## config.mk

```make
export PLATFORM = ihp-sg13g2
export DESIGN_NAME = imem_boot_loader
export DESIGN_NICKNAME = d
export VERILOG_FILES = /design/src/rtl/imem_boot_loader.sv
export SDC_FILE = /design/constraint.sdc
export NUM_CORES = 1
export LEC_CHECK = 0
export ABC_AREA = 1
export BUFFER_PORTS_ARGS = -buffer_cell sg13g2_buf_4
export CORE_UTILIZATION = 40
export CTS_CLUSTER_DIAMETER = 60
export DETAILED_ROUTE_END_ITERATION = 10
export HOLD_SLACK_MARGIN = 0.03
export RECOVER_POWER = 25
export REMOVE_ABC_BUFFERS = 1
export SYNTH_ARGS = -nofsm -noshare
export SYNTH_HDL_FRONTEND = slang
export SYNTH_SLANG_ARGS = --single-unit
```

## constraint.sdc

```tcl
create_clock -name clock -period 2.8 [get_ports clock]
set_input_delay 0.28 -clock clock [delete_from_list [all_inputs] [get_ports clock]]
set_output_delay 0.28 -clock clock [all_outputs]
set_load 0.01 [all_outputs]
```

## src/rtl/imem_boot_loader.sv

```systemverilog
// Streams a byte-wide program image into instruction RAM as little-endian 32-bit words,
// then releases the core from reset. Every output is decoded from registered state.
module imem_boot_loader #(
  parameter int DEPTH      = 64,
  parameter int ADDR_WIDTH = 6
) (
  input  logic                  clock,
  input  logic                  reset_,
  input  logic                  byte_valid,
  input  logic [7:0]            byte_data,
  input  logic                  byte_last,
  output logic                  byte_ready,
  input  logic                  reload,
  output logic                  wr_en,
  output logic [ADDR_WIDTH-1:0] wr_addr,
  output logic [31:0]           wr_data,
  output logic                  core_reset_,
  output logic                  load_done,
  output logic                  load_error,
  output logic [ADDR_WIDTH:0]   word_count
);

  typedef enum logic [2:0] {
    IDLE,
    LOAD,
    WRITE,
    DONE,
    ERR
  } state_t;

  state_t                state, state_next;
  logic [1:0]            byte_idx;
  logic [ADDR_WIDTH-1:0] addr;
  logic [31:0]           word;
  logic                  last_seen;
  logic [ADDR_WIDTH:0]   count;
  logic                  xfer;

  // byte_ready is 1 exactly in LOAD, so the handshake reduces to valid while loading.
  assign xfer = byte_valid && (state == LOAD);

  // NOTE: every variable assigned here gets a default first, so no path leaves it
  // unassigned and no latch is inferred.
  always_comb begin
    state_next = state;
    case (state)
      IDLE:  state_next = LOAD;
      LOAD:  if (xfer && (byte_idx == 2'd3 || byte_last)) state_next = WRITE;
      WRITE: begin
        if (last_seen)                           state_next = DONE;
        else if (addr == ADDR_WIDTH'(DEPTH - 1)) state_next = ERR;
        else                                     state_next = LOAD;
      end
      DONE:  if (reload) state_next = IDLE;
      ERR:   state_next = ERR;
      default: state_next = IDLE;
    endcase
  end

  // NOTE: sequential state uses non-blocking assignments so every register samples
  // pre-edge values regardless of statement order.
  always_ff @(posedge clock or negedge reset_) begin
    if (!reset_) state <= IDLE;
    else         state <= state_next;
  end

  always_ff @(posedge clock or negedge reset_) begin
    if (!reset_) begin
      byte_idx  <= 2'd0;
      addr      <= '0;
      word      <= '0;
      last_seen <= 1'b0;
      count     <= '0;
    end else begin
      case (state)
        LOAD: begin
          if (xfer) begin
            word[{byte_idx, 3'b000} +: 8] <= byte_data;
            byte_idx  <= byte_idx + 2'd1;
            last_seen <= byte_last;
          end
        end
        WRITE: begin
          // Clearing word here makes the missing bytes of a short final word read as 0.
          addr     <= addr + ADDR_WIDTH'(1);
          count    <= count + (ADDR_WIDTH + 1)'(1);
          byte_idx <= 2'd0;
          word     <= '0;
        end
        DONE: begin
          if (reload) begin
            addr      <= '0;
            count     <= '0;
            byte_idx  <= 2'd0;
            last_seen <= 1'b0;
          end
        end
        default: ;
      endcase
    end
  end

  assign byte_ready  = (state == LOAD);
  assign wr_en       = (state == WRITE);
  assign wr_addr     = addr;
  assign wr_data     = word;
  assign core_reset_ = (state == DONE);
  assign load_done   = (state == DONE);
  assign load_error  = (state == ERR);
  assign word_count  = count;

endmodule

```

==> results of run 1 <==
==> cell type report <==
| type | count | area [um2] |
|---|---|---|
| fill | 593 | 4740 |
| sequential | 51 | 2500 |
| clock inverter | 5 | 27.2 |
| clock buffer | 9 | 131 |
| inverter | 46 | 270 |
| multi-input combinational | 152 | 1330 |
| timing repair buffer | 71 | 958 |
==> layer usage <==
layer | part of all wire, % | wire length, um | global-route usage (%) | up-vias
Metal1 | - | - | - | 1010
Metal2 | 49 | 4130 | 15.3 | 868
Metal3 | 49 | 4140 | 11.0 | 24
Metal4 | 1.3 | 105 | 0 | 0
Metal5 | 0 | 0 | 0 | -
==> worst max path at each step <==
stage,from,endpoint,depth (start not counted)
2_1_floorplan,state[0],wr_data[10],5
3_3_place_gp,state[0],wr_data[26],5
3_5_place_dp,state[0],wr_data[30],5
4_1_cts,state[0],wr_data[30],5
5_1_grt,state[0],wr_data[25],5
6_report,state[0],wr_data[30],5
==> logic make-up after synthesis <==
group	after synthesis	share of synthesized area, %
AND/OR/NAND/NOR	100	20.3
AO/OA/AOI/OAI	52	11.8
flip-flops	51	60.4
buffers and inverters	51	7.54
==> power by group <==
group | switching [W] | internal (W) | total (W)
Sequential | 0.000105 | 0.00131 | 0.00142
Clock | 0.000164 | 0.000124 | 0.000288
Combinational | 0.000361 | 0.000334 | 0.000695
Total | 0.000630 | 0.00177 | 0.00240
==> state kept, by name (all words and copies together) (netlist names) <==
name and flops:
wr_data 32, state 3, last_seen 1, byte_idx 2
word_count 7, wr_addr 6
==> through the flow <==
step	instance area, um2	utilization [%]
3_3_place_gp	5060	50.8
2_1_floorplan	4100	-
3_5_place_dp	5060	50.8
4_1_cts	5220	52.4
5_1_grt	5210	52.4
6_report	5210	52.4
==> worst register-to-register path, stage by stage, from the launching register on <==
cell and delay [ps]:
dfrbpq_1 250, inv_4 50, nor3_2 160, nand2_2 210
o21ai_1 440, o21ai_1 120
==> placed cells by master (no fill, tap or decap), types with 2 or more instances in the layout <==
cell type and count:
inv_4 3, nor2_2 6, nand2_1 34, o21ai_1 39
nor2b_1 6, inv_1 46, and2_1 2, nand3_1 17
dfrbpq_1 51, nor2_1 18, a21oi_1 8, a21o_1 4
buf_4 70, nor3_1 10, inv_2 2, buf_1 10
nand2b_1 2, nand2_2 2
==> results.json, run 1 <==
{
  "status": "finished clean",
  "path_cells": "inv_4 -> nor3_2 -> nand2_2 -> o21ai_1 -> o21ai_1",
  "power.density_nw_per_um2": 461,
  "tapCellCount": 0,
  "cts.repair.resized": 0,
  "clock.fmax_mhz": 728,
  "r2r-end": "wr_data[30]",
  "routed_wirelength_um": 8370,
  "antenna_found_initial": 0,
  "drt_drc_violations_left": 0,
  "syn_to_final_growth_pct": 26.0,
  "grt_pass1_vias": 2012,
  "instances_no_fill": 334,
  "die_w_um": 137,
  "boundaryPins": 63,
  "setup_viol": 0,
  "period_needed_ps": 1370,
  "cp_slowest_cell": "o21ai_1",
  "end_kind": "flop",
  "synth_warnings": 1,
  "slew_violations": 0,
  "cts-root-buf": "buf_4",
  "startpoint_type": "flop",
  "worst_pin_slew_ps": 462,
  "vdd_ir_drop_max_mv": 4.32,
  "path_class": "flop to flop",
  "ctsHoldBuffers": 0,
  "required_ps": 2910,
  "synth-seq-area-share_pct": 60.4,
  "portBuffers": 62,
  "grt-ovfl-total": 0,
  "mappedNetlistArea_um2": 4140,
  "viasPerCell": 5.69,
  "power_leakage_nw": 322,
  "n_antenna_cell": 0,
  "clk_latency_ps": 240,
  "ys_ff_latch": 51,
  "cp_max_fo": 8,
  "rsz0062_at_grt": "false",
  "dp_hpwl_um": 6680,
  "coreArea_um2": 9950,
  "vias": 1902,
  "fin_crit_sh_pct": 49.0,
  "r2r-start": "state[0]",
  "path_delay_family": "compound AO/OA/AOI/OAI gates",
  "holdWs_ps": 217,
  "dr.first_iter.drc_count": 78,
  "ys_types": 22,
  "drv_fanout": 0,
  "wl_per_cell_um": 25.1,
  "slowest_delay_ps": 440,
  "dieArea_um2": 18700,
  "crit_path_frequent_cell": "o21ai_1",
  "cts_buffers": 9,
  "grt_pass1_wl_um": 13100,
  "fp-row-count": 26,
  "skew_ps": 5.59,
  "p_total_w": 0.00240,
  "die_h_um": 137,
  "place.gp.congestion": 0.537,
  "dp_slack_ps": 1440,
  "dr.pass1.iters": 5,
  "htreeDepth": 3,
  "synthTopCellsByArea": "dfrbpq_1 60%, o21ai_1 8.6%, nand2_1 6.0%, inv_1 5.4%, nand3_1 3.7%",
  "cts.clk_slew.worst_paths_ps": 50,
  "drive_above_1_share_pct": 25.1,
  "worst-r2r-cell-count": 5,
  "r2r_slack_ps": 1430,
  "setup_tns_ps": 0,
  "grt.total_usage_pct": 6.46,
  "synth_top_area_share_pct": 60.4,
  "fin_ws_ps": 1430,
  "min-delay-start": "byte_data[0]",
  "grt_max_degree": 9,
  "clock_sinks": 51,
  "cts_tree": "built",
  "max_slew_margin_pct": 81.6,
  "ant_nets": 0,
  "hold_viol_final": 0,
  "worstPathArrival_ps": 1480,
  "min_to": "wr_data[8]",
  "yosysMostFrequentCell": "dfrbpq_1",
  "synth_flop_cell": "dfrbpq_1",
  "yosys.area.top_type": "dfrbpq_1",
  "hp-class": "input port to flop",
  "drv_cap": 0,
  "synth_cells": 254,
  "path_buf_inv": 1,
  "cts_setup_buffers": 0,
  "syn_avg_cell_area_um2": 16.3,
  "layout.nets": 344,
  "hold_path_depth": 3,
  "dpl.cell_count": 320,
  "synth_common_cells": "51 x dfrbpq_1, 41 x inv_1, 39 x o21ai_1, 34 x nand2_1, 18 x nor2_1",
  "start_util_pct": 41.6,
  "cts.path.max_buffers": 2
}
Power figures use the tool's default switching activity.
==> inputs of run 2 (changes only) <==
ABC_AREA = 0   (was 1)
PLACE_DENSITY = 0.65   (was default)
clock period = 1.2 ns   (was 2.8 ns; I/O delays follow)
==> results.json, run 2 <==
{
  "status": "finished clean",
  "clk_latency_ps": 240,
  "fp-row-count": 27,
  "largest_reg_flops": 32,
  "htreeDepth": 3,
  "max_slew_margin_pct": 90.8,
  "ctsHoldBuffers": 0,
  "viasPerCell": 5.81,
  "dr.first_iter.drc_count": 149,
  "syn_avg_cell_area_um2": 17.8,
  "instances_no_fill": 349,
  "ys_ff_latch": 51,
  "grt-ovfl-total": 0,
  "power_leakage_nw": 356,
  "wl_per_cell_um": 25.5,
  "period_needed_ps": 1110,
  "slew_violations": 0,
  "dpl.cell_count": 332,
  "startpoint_type": "flop",
  "synth-seq-area-share_pct": 55.2,
  "mappedNetlistArea_um2": 4530,
  "min-delay-start": "byte_data[1]",
  "hp-class": "input port to flop",
  "coreArea_um2": 10800,
  "ff_latch_area_um2": 2500,
  "yosys.area.top_type": "dfrbpq_1",
  "routed_wirelength_um": 8910,
  "cts_tree": "built",
  "multi_input_area_um2": 1790,
  "vias": 2027,
  "dp_slack_ps": 139,
  "post_synth_and_or_nand_nor_area_fraction_pct": 23.3,
  "cts-root-buf": "buf_4",
  "grt_max_degree": 9,
  "r2r_slack_ps": 90,
  "cts.path.max_buffers": 2,
  "clock.fmax_mhz": 903,
  "drv_cap": 0,
  "drv_fanout": 0,
  "syn_to_final_growth_pct": 25.1,
  "required_ps": 1310,
  "hold_viol_final": 0,
  "nFillCells": 621,
  "layout_commonest_cell": "buf_4",
  "boundaryPins": 63,
  "utilization_pct": 52.3,
  "drt_drc_violations_left": 0,
  "portBuffers": 62,
  "end_kind": "flop",
  "place.gp.congestion": 0.482,
  "skew_ps": 7.45,
  "worstPathArrival_ps": 1210,
  "tapCellCount": 0,
  "cts_buffers": 9,
  "fin_crit_sh_pct": 92.3,
  "drive_above_1_share_pct": 25.5,
  "synth_warnings": 1,
  "die_h_um": 141,
  "r2r-start": "state[1]",
  "layout.nets": 359,
  "synth_compound_area_share_pct": 9.46,
  "dr.pass1.iters": 4,
  "ys_types": 28,
  "synth_xor_area_share_pct": 2.89,
  "cts.clk_slew.worst_paths_ps": 50,
  "die_w_um": 141,
  "start_util_pct": 41.8,
  "synth_common_cells": "51 x dfrbpq_1, 51 x nand2_1, 31 x a21oi_1, 14 x nor2_1, 11 x nor2b_1",
  "ant_nets": 0,
  "dieArea_um2": 20000,
  "startpoint": "state[1]",
  "worst_pin_slew_ps": 231,
  "grt.total_usage_pct": 6.38,
  "power.density_nw_per_um2": 1070,
  "clock_sinks": 51,
  "vdd_ir_drop_max_mv": 40.4,
  "fin_ws_ps": 92.9,
  "synthMuxAreaShare_pct": 4.01,
  "path_class": "flop to flop",
  "synthTopCellsByArea": "dfrbpq_1 55%, nand2_1 8.2%, a21oi_1 6.2%, mux2_1 4.0%, nand4_1 2.4%",
  "antenna_found_initial": 0,
  "synth_top_area_share_pct": 55.2,
  "grt_pass1_vias": 2212,
  "synth_flop_cell": "dfrbpq_1",
  "dp_hpwl_um": 6920,
  "cp_max_fo": 8,
  "n_antenna_cell": 0,
  "grt_pass1_wl_um": 14400,
  "layout_common_cells": "72 x buf_4, 51 x nand2_1, 49 x dfrbpq_1, 31 x a21oi_1, 27 x buf_1",
  "synth_comb_area_leader": "simple AND/OR/NAND/NOR gates",
  "synth_cells": 254,
  "setup_viol": 0
}
## run 2: cell families (layout without fill, tap and decap cells)
family          after synthesis  after routing
compound gates               45             45
xor+xnor                      9              9
buf+inv                      21            116
flops                        51             51
mux                          10             10
simple gates                118            118
## run 2: final timing paths
path / depth (start not counted) / end
min in group asynchronous: 1 / state[1]
hold reg to reg: 2 / wr_data[25]
hold / removal: 3 / wr_data[1]
setup reg to reg: 6 / wr_data[10]
max in group asynchronous: 3 / wr_data[2]
setup / recovery: 6 / wr_data[10]
## run 2: metrics by stage
| stage | hold WS [ps] | total power, W | area [um2] | setup TNS [ps] |
|---|---|---|---|---|
| detailed placement | 294 | 0.00540 | 5470 | 0 |
| CTS | 53.7 | 0.00606 | 5640 | 0 |
| global route | 43.9 | 0.00639 | 5660 | -4.89 |
| finish | 63.4 | 0.00603 | 5660 | 0 |
| global placement | 287 | 0.00538 | 5470 | 0 |
| floorplan | 217 | 0.00432 | 4330 | -855 |
## run 2: what timing repair did
action,CTS,global route
setup endpoints to repair,1,2
pin swaps,0,1
hold endpoints to repair,0,0
setup buffers,1,2
gates resized for setup,2,5
## run 2: worst max-delay path, cell delays in order (launching register included)
cell and delay, ps:
dfrbpq_2 200, buf_1 110, nor2b_2 120, nand4_1 130, buf_2 170, mux2_1 160, nor2b_1 90
## run 2: where the power goes
part	switching, W	internal, W	total (W)
clock	0.000371	0.000289	0.000660
sequential	0.000285	0.00312	0.00341
combinational	0.000899	0.00107	0.00197
## run 2: routing by layer
metal,global-route usage (%),wire length [um],up-vias
Metal5,0,0,-
Metal4,0,122,0
Metal3,10.0,4000,24
Metal2,16.2,4790,917
Metal1,-,-,1086
## run 2: final cells by class
type,instances,share of cell area (%)
Sequential cell,51,44.2
Inverter,7,0.673
Timing Repair Buffer,95,20.7
Clock buffer,9,2.31
Clock inverter,5,0.481
Multi-Input combinational cell,182,31.7
